## config.mk

```make
export PLATFORM = asap7
export DESIGN_NAME = truth_table_sweeper
export DESIGN_NICKNAME = d
export VERILOG_FILES = /design/src/rtl/truth_table_sweeper.sv
export SDC_FILE = /design/constraint.sdc
export NUM_CORES = 1
export LEC_CHECK = 0
export BUFFER_PORTS_ARGS = -buffer_cell BUFx2_ASAP7_75t_R
export CORE_UTILIZATION = 48
export CORNER = TC
export DETAILED_ROUTE_END_ITERATION = 10
export PLACE_DENSITY = 0.78
export RECOVER_POWER = 100
export SYNTH_ARGS = -nofsm -noshare
export SYNTH_HDL_FRONTEND = slang
export SYNTH_SLANG_ARGS = --single-unit
```

## constraint.sdc

```tcl
# times in ps, capacitances in fF
create_clock -name clk -period 570 [get_ports clk]
set_input_delay 57 -clock clk [delete_from_list [all_inputs] [get_ports clk]]
set_output_delay 57 -clock clk [all_outputs]
set_load 1 [all_outputs]
```

## src/rtl/truth_table_sweeper.sv

```systemverilog
// Truth-table sweeper: drives all 8 input vectors of a 3-input circuit, samples its
// output after a programmable settle time and scores the captured table against EXPECTED.
module truth_table_sweeper #(
    parameter logic [7:0]  EXPECTED = 8'hE8,
    parameter int unsigned SETTLE   = 4
) (
    input  logic       clk,
    input  logic       rst_n,
    input  logic       start,
    input  logic       abort,
    input  logic       dut_out,
    output logic       in1,
    output logic       in2,
    output logic       in3,
    output logic       busy,
    output logic       done,
    output logic       pass,
    output logic [7:0] captured,
    output logic [3:0] mismatch_count
);

    typedef enum logic [1:0] {
        ST_IDLE = 2'd0,
        ST_RUN  = 2'd1,
        ST_DONE = 2'd2
    } state_t;

    localparam logic [7:0] SETTLE_LAST = 8'(SETTLE - 1);
    localparam logic [3:0] MC_MAX      = 4'd8;

    state_t     state_r;
    state_t     state_s;
    logic [2:0] idx_r;
    logic [7:0] settle_cnt_r;
    logic [2:0] vec_r;
    logic       busy_r;
    logic       done_r;
    logic       pass_r;
    logic [7:0] captured_r;
    logic [3:0] mismatch_count_r;
    logic       sample_s;
    logic [7:0] captured_next_s;

    // Disagreement between a sampled output bit and the expected table entry.
    function automatic logic sample_miss(input logic [7:0] table_v, input logic [2:0] i,
                                         input logic sample_v);
        return sample_v ^ table_v[i];
    endfunction

    // Saturating increment so the count can never wrap past eight.
    function automatic logic [3:0] sat_inc(input logic [3:0] v);
        logic [3:0] r;
        if (v >= MC_MAX) begin
            r = MC_MAX;
        end else begin
            r = v + 4'd1;
        end
        return r;
    endfunction

    // Next-state decode plus the sample strobe and the table with the pending sample merged.
    always_comb begin
        state_s         = state_r;
        sample_s        = 1'b0;
        captured_next_s = captured_r;
        if ((state_r == ST_RUN) && !abort && (settle_cnt_r == SETTLE_LAST)) begin
            sample_s               = 1'b1;
            captured_next_s[idx_r] = dut_out;
        end else begin
            sample_s = 1'b0;
        end
        case (state_r)
            ST_IDLE: begin
                if (start) begin
                    state_s = ST_RUN;
                end else begin
                    state_s = ST_IDLE;
                end
            end
            ST_RUN: begin
                // abort outranks the final sample, so it is tested first
                if (abort) begin
                    state_s = ST_IDLE;
                end else if (sample_s && (idx_r == 3'd7)) begin
                    state_s = ST_DONE;
                end else begin
                    state_s = ST_RUN;
                end
            end
            ST_DONE: state_s = ST_IDLE;
            default: state_s = ST_IDLE;
        endcase
    end

    // State register.
    always_ff @(posedge clk) begin
        if (!rst_n) begin
            state_r <= ST_IDLE;
        end else begin
            state_r <= state_s;
        end
    end

    // Vector sequencing, sampling and scoring registers.
    always_ff @(posedge clk) begin
        if (!rst_n) begin
            idx_r            <= 3'd0;
            settle_cnt_r     <= 8'd0;
            vec_r            <= 3'd0;
            busy_r           <= 1'b0;
            done_r           <= 1'b0;
            pass_r           <= 1'b0;
            captured_r       <= 8'h00;
            mismatch_count_r <= 4'd0;
        end else begin
            done_r <= 1'b0;
            case (state_r)
                ST_IDLE: begin
                    if (start) begin
                        captured_r       <= 8'h00;
                        mismatch_count_r <= 4'd0;
                        pass_r           <= 1'b0;
                        idx_r            <= 3'd0;
                        settle_cnt_r     <= 8'd0;
                        vec_r            <= 3'd0;
                        busy_r           <= 1'b1;
                    end else begin
                        busy_r <= 1'b0;
                        vec_r  <= 3'd0;
                    end
                end
                ST_RUN: begin
                    if (abort) begin
                        busy_r       <= 1'b0;
                        vec_r        <= 3'd0;
                        idx_r        <= 3'd0;
                        settle_cnt_r <= 8'd0;
                    end else if (sample_s) begin
                        captured_r       <= captured_next_s;
                        mismatch_count_r <= sample_miss(EXPECTED, idx_r, dut_out) ?
                                            sat_inc(mismatch_count_r) : mismatch_count_r;
                        settle_cnt_r     <= 8'd0;
                        if (idx_r == 3'd7) begin
                            busy_r <= 1'b0;
                            done_r <= 1'b1;
                            vec_r  <= 3'd0;
                            idx_r  <= 3'd0;
                            pass_r <= (captured_next_s == EXPECTED);
                        end else begin
                            idx_r <= idx_r + 3'd1;
                            vec_r <= idx_r + 3'd1;
                        end
                    end else begin
                        settle_cnt_r <= settle_cnt_r + 8'd1;
                    end
                end
                ST_DONE: begin
                    busy_r <= 1'b0;
                    vec_r  <= 3'd0;
                end
                default: begin
                    busy_r <= 1'b0;
                    vec_r  <= 3'd0;
                end
            endcase
        end
    end

    assign in1            = vec_r[2];
    assign in2            = vec_r[1];
    assign in3            = vec_r[0];
    assign busy           = busy_r;
    assign done           = done_r;
    assign pass           = pass_r;
    assign captured       = captured_r;
    assign mismatch_count = mismatch_count_r;

endmodule

```

After elaboration in Yosys (flattened, before gate mapping)
Memories as Yosys holds them, arrays and structs flattened. A register that Yosys moved wholly into a read port is not among the register bits.
Cells that the tools add are included.
{ "totals": {"regBits": 31, "mem_bits_ro": 8, "inputBits": 5, "out_inout_bits": 18, "wordCells": 87, "memories": 1} }
{ "op_classes": {"add_sub_neg": 3, "n_lt_le_gt_ge": 3, "eq_ne": 11, "muxes": 41, "bitwise": 4, "n_reduce_logical": 15} }
{ "memory_table": {"columns": ["name", "words", "word_bits", "rd", "rd_ports_with_merged_regs", "wr", "line_no", "rtl"], "rows": [
  ["(no name shown)", 8, 1, 1, 1, 0, "47", "return sample_v ^ table_v[i];"]
]} }
{ "ops": {"columns": ["cell", "n"], "rows": [
  ["$mux W8", 6],
  ["$pmux W8 S2", 2],
  ["$mux W4", 5],
  ["$mux W3", 6],
  ["$mux W1", 13],
  ["$reduce_and A5 Y1", 2],
  ["$add A8 B1 Y8 const B", 1],
  ["$bwmux W8", 1],
  ["$eq A8 B2 Y1 const B", 1],
  ["$eq A8 B8 Y1 const B", 1],
  ["$pmux W4 S2", 1],
  ["$ne A2 B2 Y1 const B", 3],
  ["$pmux W3 S2", 1],
  ["$add A4 B1 Y4 const B", 1],
  ["$ge A4 B4 Y1 const B", 1],
  ["$logic_and A1 B1 Y1", 4],
  ["$lt A3 B4 Y1 const B", 1],
  ["$mux W2", 2],
  ["$ne A2 B1 Y1 const B", 2],
  ["$pmux W1 S2", 2],
  ["$pmux W2 S2", 1],
  ["$reduce_and A2 Y1", 2],
  ["$reduce_and A4 Y1", 1],
  ["$reduce_or A4 Y1", 1],
  ["14 further kinds", 16]
]} }

Depth between registers and ports, before layout
Gate-level depths: netlist of the first run.
{ "depth": {"word_depth": 11, "depth_mapped": 8, "mapped_depth_nobuf": 6} }

Worst setup path before layout of the first run
Ideal clock, no wire load.
{ "synth_path": {"path_kind": "flip-flop to flip-flop", "startpoint": "reg settle_cnt_r[2]", "endpoint": "reg mismatch_count_r[2], in the netlist mismatch_count[2]", "setup_ps": 17.9, "arrival_ps": 284.3, "required_time_ps": 552.1, "slack_ps": 267.8, "stages_incl_launch_ff": 9, "path_buffers": 2, "period_less_slack_ps": 302.2, "cell_sequence": "DFFHQNx1 AND4x1 AND4x1 BUFx6f AO21x1 BUFx6f AND4x1 AND4x1 OA21x2"} }
{ "synth_between": {"elab_chain_cells": 5} }
{ "synth_rtl": {"columns": ["element", "line_no", "rtl"], "rows": [
  ["from (decl)", "34", "logic [7:0] settle_cnt_r;"],
  ["from (signal assigned)", "154", "settle_cnt_r <= settle_cnt_r + 8'd1;"],
  ["$eq A8 B2 Y1", "66", "if ((state_r == ST_RUN) && !abort && (settle_cnt_r == SETTLE_LAST)) begin"],
  ["$logic_and A1 B1 Y1", "66", null],
  ["$mux W1", "66", null],
  ["$ne A2 B2 Y1 (no source line)", null, null],
  ["$reduce_and A5 Y1 (no source line)", null, null],
  ["to (signal assigned)", "140", "mismatch_count_r <= sample_miss(EXPECTED, idx_r, dut_out) ?"],
  ["to (decl)", "40", "logic [3:0] mismatch_count_r;"]
]} }
Every way passes these cells.
A chain may end at the register's enable or synchronous reset.

Worst setup path in the final report of the first run
{ "layout_path": {"startpoint": "reg settle_cnt_r[6]", "endpoint": "reg mismatch_count_r[2], in the netlist mismatch_count[2]"} }
The elaborated chain is that of the path after synthesis.

==> results of run 1 <==
-- state kept, by name, indices dropped and copies added (netlist names), named ones only --
name	count
pass	1
idx_r	3
done	1
captured	8
settle_cnt_r	8
vec_r	3
busy	1
mismatch_count	4
state_r	2
-- layout by cell type (no fill, tap or decap) --
cell,instances
NAND2x1,5
BUFx2,29
OR2x2,2
OR3x1,9
NAND3x1,2
NOR2x1,7
AO32x1,2
AO22x1,1
OAI21x1,5
AOI21x1,6
OA21x2,14
AO21x1,17
XNOR2x2,4
OR5x1,1
AND2x2,24
BUFx4f,1
OR4x1,2
OA211x2,8
INVx1,34
AND3x1,15
DFFHQNx1,32
AND5x1,3
AND4x1,16
XOR2x2,3
-- worst max-delay path, stage by stage, from the launching register on --
cell	delay, ps
DFFHQNx1	69
AND4x1	39
AND4x1	85
AO21x1	68
AND4x1	47
AND4x1	33
OA21x2	21
-- cells in the mapped netlist (all sizes together) --
library cell | count | area share
OA211 | 8 | 0.035
OR3 | 9 | 0.030
BUF | 10 | 0.033
NAND3 | 2 | 0.012
INV | 34 | 0.056
XOR2 | 3 | 0.018
OR2 | 2 | 0.0066
OAI21 | 5 | 0.022
OA21 | 14 | 0.054
NOR2 | 7 | 0.023
OR4 | 2 | 0.0077
AND5 | 3 | 0.013
AOI21 | 6 | 0.027
AND4 | 16 | 0.062
AO32 | 2 | 0.0088
NAND2 | 5 | 0.017
AND3 | 15 | 0.050
OR5 | 1 | 0.0044
XNOR2 | 4 | 0.024
AO21 | 17 | 0.056
DFFHQN | 32 | 0.35
AND2 | 24 | 0.080
AO22 | 1 | 0.0050
-- final timing paths --
kind	slack [ps]	to	start	cells after the start
worst max-delay path	194	mismatch_count[2]	settle_cnt_r[6]	6
worst min-delay path	52	captured[0]	dut_out	3
worst max register to register	194	mismatch_count[2]	settle_cnt_r[6]	6
worst min register to register	62	mismatch_count[3]	mismatch_count[3]	1
-- power by group --
group / switching [W] / internal [W]
registers: 0.000000586 / 0.0000667
logic: 0.00000598 / 0.00000401
clock network: 0.0000215 / 0.0000155
-- metrics by stage --
stage                     worst slack (ps)    util  area, um^2  total power [W]  instances
after floorplan                      267.8       -       26.36       0.00007895        222
after global placement               198.3  0.5354       28.66       0.00008022        288
after detailed placement             192.6  0.5354       28.66       0.00008026        288
after CTS                            192.8  0.5471       29.29        0.0001150        296
after global routing                 182.4  0.5471       29.29        0.0001171        296
final                                194.1  0.5471       29.29        0.0001143        296
-- cell families after synthesis --
logic type	Yosys count	synth area share
AO/OA/AOI/OAI	53	0.2085
XOR/XNOR	7	0.04259
buffers and inverters	44	0.08960
flip-flops	32	0.3540
AND/OR/NAND/NOR	86	0.3053
-- routing by layer --
layer | GRT usage | up-vias | share of wire
M1 | - | 799 | -
M2 | 0.1391 | 975 | 0.42
M4 | 0.02329 | 15 | 0.093
M6 | 0 | 0 | 0
M5 | 0.02434 | 0 | 0.025
M7 | 0 | - | 0
M3 | 0.1201 | 91 | 0.46
-- area by class of cell --
cell class / instances / area (um^2)
clock buffers: 8 / 0.6269
fillers: 304 / 24.25
inverters: 34 / 1.487
multi-input cells: 146 / 14.67
flip-flops and latches: 32 / 9.331
well taps: 54 / 1.575
repair buffers: 22 / 1.604
==> impl_metrics.py, run 1 <==
metrics = {
    "synthesis": {
        "ys_seq_area_frac": 0.3540,
        "syn_avg_cell_area_um2": 0.1187,
        "yosysWarnings": 1,
        "ys_ff_latch": 32,
        "synthCells": 222,
        "syn_area_um2": 26.36,
        "synth.distinct_cells": 24,
        "syn_nets": 227,
    },
    "timing": {
        "fin_setup_tns_ps": 0,
        "tightest_slew_ps": 129.5,
        "fmax_mhz": 2660,
        "slew_headroom": 0.5954,
        "hold_viol": 0,
        "period_needed_ps": 375.9,
        "rsz0062_at_grt": "no",
        "finalClockSkew_ps": 4.326,
        "slew_violations": 0,
        "period_share": 0.6595,
        "setup_violations": 0,
        "hold_ws_ps": 51.63,
    },
    "detailed_routing": {
        "postRouteAntennaNets": 0,
        "wire_per_inst_um": 1.490,
        "via_count": 1880,
        "wl_m2_um": 186,
        "drtIter0Drc": 33,
        "viasPerCell": 6.351,
        "m3WireLength_um": 201,
        "first_pass_iters": 3,
        "routed_wl_um": 441,
        "route.detailed.drc": 0,
        "m4_wirelength_um": 41,
    },
    "floorplan": {
        "die_w_um": 9.410,
        "ios": 23,
        "die_y_um": 9.410,
        "rows": 27,
        "coreArea_um2": 53.54,
        "die_area_um2": 88.55,
        "start_util": 0.4924,
    },
    "clock_network": {
        "cts_buffer_depth": 2,
        "hold_buffers": 0,
        "clock_tree.root_cell": "BUFx2",
        "cts_sinks": 32,
        "cts_setup_buffers": 0,
        "cts_resized": 0,
        "cts_made_buffers": 5,
        "path_clk_slew_ps": 29,
        "tritoncts": "done",
        "cts_max_level": 2,
        "clk_latency_ps": 50,
    },
    "setup_path": {
        "worstPathArrival_ps": 415,
        "endpoint_kind": "flip-flop",
        "start_kind": "flip-flop",
        "path_class": "reg2reg",
        "cp.required_ps": 609,
        "critical_path.max_fanout": 16,
    },
    "power_and_ir_drop": {
        "leakage_nw": 28.44,
        "powerDensity_nw_per_um2": 3902,
        "vdd.ir_drop.worst_mv": 0.9071,
    },
    "place": {
        "io_buffer_count": 22,
        "gp_congestion": 0.5264,
        "post-dp-hpwl_um": 330.3,
    },
    "global_route": {
        "grt_pass1_wl_um": 717,
        "grt_use_total": 0.06292,
        "first_global_vias": 1660,
        "grt_max_degree": 27,
        "gr-total-overflow": 0,
    },
    "hold_path": {
        "hold_class": "in2reg",
    },
    "final_layout": {
        "drive_above_1_share": 0.3512,
        "synthToLayoutAreaGrowth_pct": 11.12,
        "fin_nets": 246,
        "antenna_cells": 0,
    },
    "run_status": {
        "status": "finished, final reports clean",
    },
    "job": {
        "cap_viol_max_count": 0,
    },
}
Note: power is estimated with default switching activity, not from simulation.
==> inputs of run 2 (changes only) <==
--- a/config.mk
+++ b/config.mk
@@ -5,6 +5,7 @@
 export SDC_FILE = /design/constraint.sdc
 export NUM_CORES = 1
 export LEC_CHECK = 0
+export ABC_AREA = 1
 export BUFFER_PORTS_ARGS = -buffer_cell BUFx2_ASAP7_75t_R
 export CORE_UTILIZATION = 48
 export CORNER = TC
==> constraint.sdc (replaced) <==
# times in ps, capacitances in fF
create_clock -name clk -period 390 [get_ports clk]
set_input_delay 39 -clock clk [delete_from_list [all_inputs] [get_ports clk]]
set_output_delay 39 -clock clk [all_outputs]
set_load 1 [all_outputs]
==> run 2 against run 1 <==
  * Core utilization grew 0.26 points
  * Routed wire length grew 2.0%
  * Total power grew 51%
  * Register-to-register slack worse by 140 ps
  * Design area grew 9.6%
  * First-iteration DRC count is 36% lower
  * Largest cell class unchanged
  * Worst setup slack got worse by 140 ps
  * Via count is 0.85% lower
  * Combinational power rose by 62%
  * Area after synthesis up 9.7%
  * Largest power group unchanged
  * Highest routed layer unchanged
==> impl_metrics.py, run 2 <==
metrics = {
    "clock_network": {
        "cts_resized": 0,
        "cts_made_buffers": 5,
        "cts_sinks": 32,
        "hold_buffers": 0,
        "path_clk_slew_ps": 33,
        "cts_setup_buffers": 0,
        "cts_max_level": 2,
        "tritoncts": "done",
        "cts_buffer_depth": 2,
        "clock_tree.root_cell": "BUFx2",
        "clk_latency_ps": 52,
    },
    "timing": {
        "hold_viol": 0,
        "slew_headroom": 0.6028,
        "fmax_mhz": 2991,
        "tightest_slew_ps": 127.1,
        "finalClockSkew_ps": 5.605,
        "hold_ws_ps": 18.76,
        "fin_setup_tns_ps": 0,
        "rsz0062_at_grt": "no",
        "slew_violations": 0,
        "period_share": 0.8573,
        "setup_violations": 0,
        "period_needed_ps": 334.3,
    },
    "final_layout": {
        "final_common_cell": "INVx1",
        "synthToLayoutAreaGrowth_pct": 10.94,
        "fin_cells": 326,
        "antenna_cells": 0,
        "final_util": 0.5497,
        "multi_input_area_um2": 16.96,
        "final-seq-area_um2": 9.331,
        "fin_nets": 274,
        "drive_above_1_share": 0.2704,
        "nFillCells": 320,
        "layout_common_cells": "INVx1, NAND2x1, NOR2x1, DFFHQNx1, BUFx2",
        "final_area_um2": 32.09,
    },
    "setup_path": {
        "crit_top_cell": "NOR2x2",
        "worstPathArrival_ps": 375,
        "critical_path.max_fanout": 13,
        "start_kind": "flip-flop",
        "endpoint_kind": "flip-flop",
        "path_class": "reg2reg",
        "r2r_cells": 8,
        "startpoint": "settle_cnt_r[6]",
        "r2r_end": "mismatch_count[2]",
        "cp_slowest_cell": "DFFHQNx1",
        "path_cells": "AND2x4, NAND2x1, NOR3x2, NOR2x2, NOR2x1, AO21x1, AO21x2, NOR2x2",
        "ff2ff_setup_slack_ps": 56,
        "cp.required_ps": 431,
        "r2r-start": "settle_cnt_r[6]",
        "max_stage_delay_ps": 79,
    },
    "detailed_routing": {
        "wire_per_inst_um": 1.380,
        "via_count": 1864,
        "postRouteAntennaNets": 0,
        "viasPerCell": 5.718,
        "route.detailed.drc": 0,
        "drtIter0Drc": 21,
        "routed_wl_um": 450,
        "first_pass_iters": 3,
    },
    "synthesis": {
        "synth.largest_area_cell": "DFFHQNx1",
        "ys_seq_area_frac": 0.3226,
        "synth.most_common_cell": "INVx1",
        "syn_nets": 252,
        "async_flop_share": 0,
        "synth_common_cells": "INVx1, NAND2x1, DFFHQNx1",
        "synth.distinct_cells": 31,
        "ys_ff_latch": 32,
        "synth_ff_type": "DFFHQNx1",
        "syn_area_um2": 28.93,
        "synth_top_cell_area_share": 0.3226,
        "synthCells": 247,
        "syn_avg_cell_area_um2": 0.1171,
        "yosysWarnings": 1,
        "ys_top_cells_by_area": "DFFHQNx1, NAND2x1, NOR2x1",
    },
    "hold_path": {
        "hold_start": "rst_n",
        "hold_class": "in2reg",
        "hold_end": "settle_cnt_r[5]",
        "min_path_cells": 2,
    },
    "global_route": {
        "gr-total-overflow": 0,
        "grt_pass1_wl_um": 783,
        "grt_max_degree": 14,
        "first_global_vias": 1831,
        "grt_use_total": 0.06211,
    },
    "power_and_ir_drop": {
        "leakage_nw": 29.64,
        "vdd.ir_drop.worst_mv": 1.527,
        "powerDensity_nw_per_um2": 5376,
    },
    "floorplan": {
        "ios": 23,
        "coreArea_um2": 58.38,
        "die_area_um2": 95.30,
        "start_util": 0.4955,
        "die_w_um": 9.762,
        "die_y_um": 9.762,
        "rows": 28,
    },
    "place": {
        "place_area_um2": 31.61,
        "post-dp-hpwl_um": 360.9,
        "gp_congestion": 0.5261,
        "dp_cells": 318,
        "io_buffer_count": 22,
    },
    "job": {
        "cap_viol_max_count": 0,
    },
    "run_status": {
        "status": "finished, final reports clean",
    },
}
run 2: area by class of cell:
class | instances | share of cell area
Clock buffer | 7 | 0.01863
Clock inverter | 1 | 0.002272
Inverter | 42 | 0.05906
Multi-Input combinational cell | 166 | 0.5284
Sequential cell | 32 | 0.2908
Tap cell | 56 | 0.05089
Timing Repair Buffer | 22 | 0.04998
run 2: power by group:
part	total, W	internal (W)	switching (W)
Sequential	0.0000990	0.0000978	0.00000120
Combinational	0.0000162	0.00000580	0.0000103
Clock	0.0000573	0.0000234	0.0000340
Total	0.000173	0.000127	0.0000455
run 2: routing by layer:
metal  wire length (um)  track usage
M7                    0            0
M6                    0            0
M5                    7      0.01319
M4                   28      0.02067
M3                  213       0.1204
M2                  200       0.1472
run 2: logic make-up after synthesis:
family | Yosys count | share of synthesized area
AOI/OAI and AO/OA | 49 | 0.1809
xor gates and xnor gates | 3 | 0.01663
buffers and inverters | 49 | 0.08468
DFF | 32 | 0.3226
and+or+nand+nor | 114 | 0.3952
run 2: critical path, delay by kind of cell, from the launching register on:
family          cells  cell delay (ps)
simple gates        6              172
compound gates      2               69
flops               1               79
run 2: worst max path at each step:
stage	endpoint	slack [ps]	cells past startpoint
after floorplan	mismatch_count[2]	114	8
final	mismatch_count[2]	56	8
after CTS	mismatch_count[2]	73	8
after detailed placement	mismatch_count[2]	75	8
after global routing	mismatch_count[2]	45	8
after global placement	mismatch_count[2]	82	8
run 2: through the flow:
| step | setup slack [ps] | power, W |
|---|---|---|
| 3_5_place_dp | 74.82 | 0.0001200 |
| 4_1_cts | 72.53 | 0.0001743 |
| 2_1_floorplan | 114.4 | 0.0001170 |
| 6_report | 55.67 | 0.0001725 |
| 3_3_place_gp | 82.08 | 0.0001199 |
| 5_1_grt | 44.52 | 0.0001771 |
==> inputs of run 3 (changes only) <==
--- a/config.mk
+++ b/config.mk
@@ -7,10 +7,10 @@
 export LEC_CHECK = 0
 export ABC_AREA = 1
 export BUFFER_PORTS_ARGS = -buffer_cell BUFx2_ASAP7_75t_R
-export CORE_UTILIZATION = 48
+export CORE_UTILIZATION = 55
 export CORNER = TC
 export DETAILED_ROUTE_END_ITERATION = 10
-export PLACE_DENSITY = 0.78
+export PLACE_DENSITY = 0.86
 export RECOVER_POWER = 100
 export SYNTH_ARGS = -nofsm -noshare
 export SYNTH_HDL_FRONTEND = slang
==> run 3 against run 2 <==
  * Register-to-register slack gained 3 ps
  * Maximum frequency up 1.0%
  * Global-route usage up 0.86 points
  * Critical path depth stayed put
  * Routed wire length is 0.22% higher
  * First-iteration DRC count increased by 43%
  * Hold slack better by 3.7 ps
  * Largest power group unchanged
  * Non-clock buffer count unchanged
==> impl_metrics.py, run 3 (synthesis results as in run 2) <==
metrics = {
    "run_status": {
        "status": "finished, final reports clean",
    },
    "setup_path": {
        "ff2ff_setup_slack_ps": 59,
        "cp.required_ps": 430,
        "r2r_end": "mismatch_count[2]",
        "startpoint": "settle_cnt_r[6]",
        "critPathCapture": "mismatch_count[2]",
        "worstPathArrival_ps": 371,
        "endpoint_kind": "flip-flop",
        "r2r_cells": 8,
        "r2r-start": "settle_cnt_r[6]",
        "path_class": "reg2reg",
        "critical_path.max_fanout": 13,
        "start_kind": "flip-flop",
    },
    "hold_path": {
        "hold_start": "rst_n",
        "hold_class": "in2reg",
    },
    "clock_network": {
        "clk_latency_ps": 51,
        "path_clk_slew_ps": 30,
        "cts_made_buffers": 5,
        "cts_buffer_depth": 2,
        "cts_max_level": 2,
        "cts_sinks": 32,
        "tritoncts": "done",
        "clock_tree.root_cell": "BUFx2",
        "hold_buffers": 0,
        "cts_setup_buffers": 0,
        "cts_resized": 0,
    },
    "power_and_ir_drop": {
        "leakage_nw": 29.57,
        "vdd.ir_drop.worst_mv": 1.445,
        "powerDensity_nw_per_um2": 5324,
    },
    "detailed_routing": {
        "routed_wl_um": 451,
        "viasPerCell": 5.932,
        "via_count": 1910,
        "first_pass_iters": 3,
        "postRouteAntennaNets": 0,
        "drtIter0Drc": 30,
        "route.detailed.drc": 0,
        "wire_per_inst_um": 1.401,
    },
    "timing": {
        "finalClockSkew_ps": 3.814,
        "slew_violations": 0,
        "period_share": 0.8487,
        "rsz0062_at_grt": "no",
        "period_needed_ps": 331.0,
        "fmax_mhz": 3021,
        "slew_headroom": 0.5963,
        "hold_viol": 0,
        "setup_violations": 0,
        "fin_setup_tns_ps": 0,
        "tightest_slew_ps": 129.2,
    },
    "final_layout": {
        "drive_above_1_share": 0.2704,
        "layout_common_cells": "INVx1, NAND2x1, NOR2x1, DFFHQNx1, BUFx2",
        "final_area_um2": 31.93,
        "fin_nets": 274,
        "synthToLayoutAreaGrowth_pct": 10.38,
        "nFillCells": 297,
        "antenna_cells": 0,
        "final_common_cell": "INVx1",
    },
    "place": {
        "gp_congestion": 0.5168,
        "post-dp-hpwl_um": 363.4,
        "io_buffer_count": 22,
        "place_area_um2": 31.49,
    },
    "global_route": {
        "grt_pass1_wl_um": 792,
        "grt_max_degree": 14,
        "first_global_vias": 1852,
        "gr-total-overflow": 0,
        "grt_use_total": 0.07070,
    },
    "floorplan": {
        "rows": 26,
        "die_w_um": 9.252,
        "ios": 23,
        "die_y_um": 9.252,
        "coreArea_um2": 50.42,
        "die_area_um2": 85.60,
        "start_util": 0.5737,
    },
    "job": {
        "cap_viol_max_count": 0,
    },
}
==> run 3: changes by cell type in the layout (fill, tap and decap cells not counted) <==
cell,previous run,this run
BUFx2,27,29
BUFx4f,2,1
INVx3,2,1
==> run 3: area by class of cell <==
cell class                 instances  area (um^2)  share of cell area
tap                               52        1.516             0.04749
inverter                          42        1.895             0.05936
multi-input combinational        166        16.96              0.5310
clock buffer                       8       0.6269             0.01963
sequential                        32        9.331              0.2922
timing repair buffer              22        1.604             0.05023
==> run 3: worst min-delay path by stage <==
| stage | end | depth (start not counted) | slack [ps] |
|---|---|---|---|
| 2_1_floorplan | settle_cnt_r[0] | 1 | 60 |
| 3_3_place_gp | busy | 2 | 68 |
| 3_5_place_dp | busy | 2 | 68 |
| 4_1_cts | settle_cnt_r[5] | 2 | 21 |
| 5_1_grt | state_r[1] | 2 | 21 |
| 6_report | done | 2 | 22 |
==> run 3: metal layers <==
metal	vias up	global-route usage	routed length, um
M5	0	0.02367	14
M7	-	0	0
M6	0	0	0
M4	18	0.01936	26
M1	812	-	-
M2	997	0.1655	191
M3	83	0.1357	220
==> run 3: metrics by stage <==
stage               hold slack (ps)  power [W]  worst slack [ps]  cells    util
floorplan                     59.76  0.0001170             114.4    247       -
finish                        22.44  0.0001700             59.00    322  0.6333
CTS                           20.70  0.0001711             75.59    322  0.6371
global placement              67.73  0.0001198             82.67    314  0.6246
global route                  20.97  0.0001742             43.96    322  0.6333
detailed placement            67.87  0.0001200             75.67    314  0.6246
==> run 3: where the power goes <==
group	internal (W)	switching [W]	leakage, nW
Combinational	0.00000580	0.0000104	21.9
Clock	0.0000227	0.0000320	0.614
Sequential	0.0000979	0.00000123	7.02
Total	0.000126	0.0000436	29.6
==> run 3: critical path: stages (launching register included) <==
cell and delay [ps]:
DFFHQNx1 77, AND2x4 31, NAND2x1 24, NOR3x2 41, NOR2x2 38, NOR2x1 29, AO21x1 36, AO21x2 32
NOR2x2 9
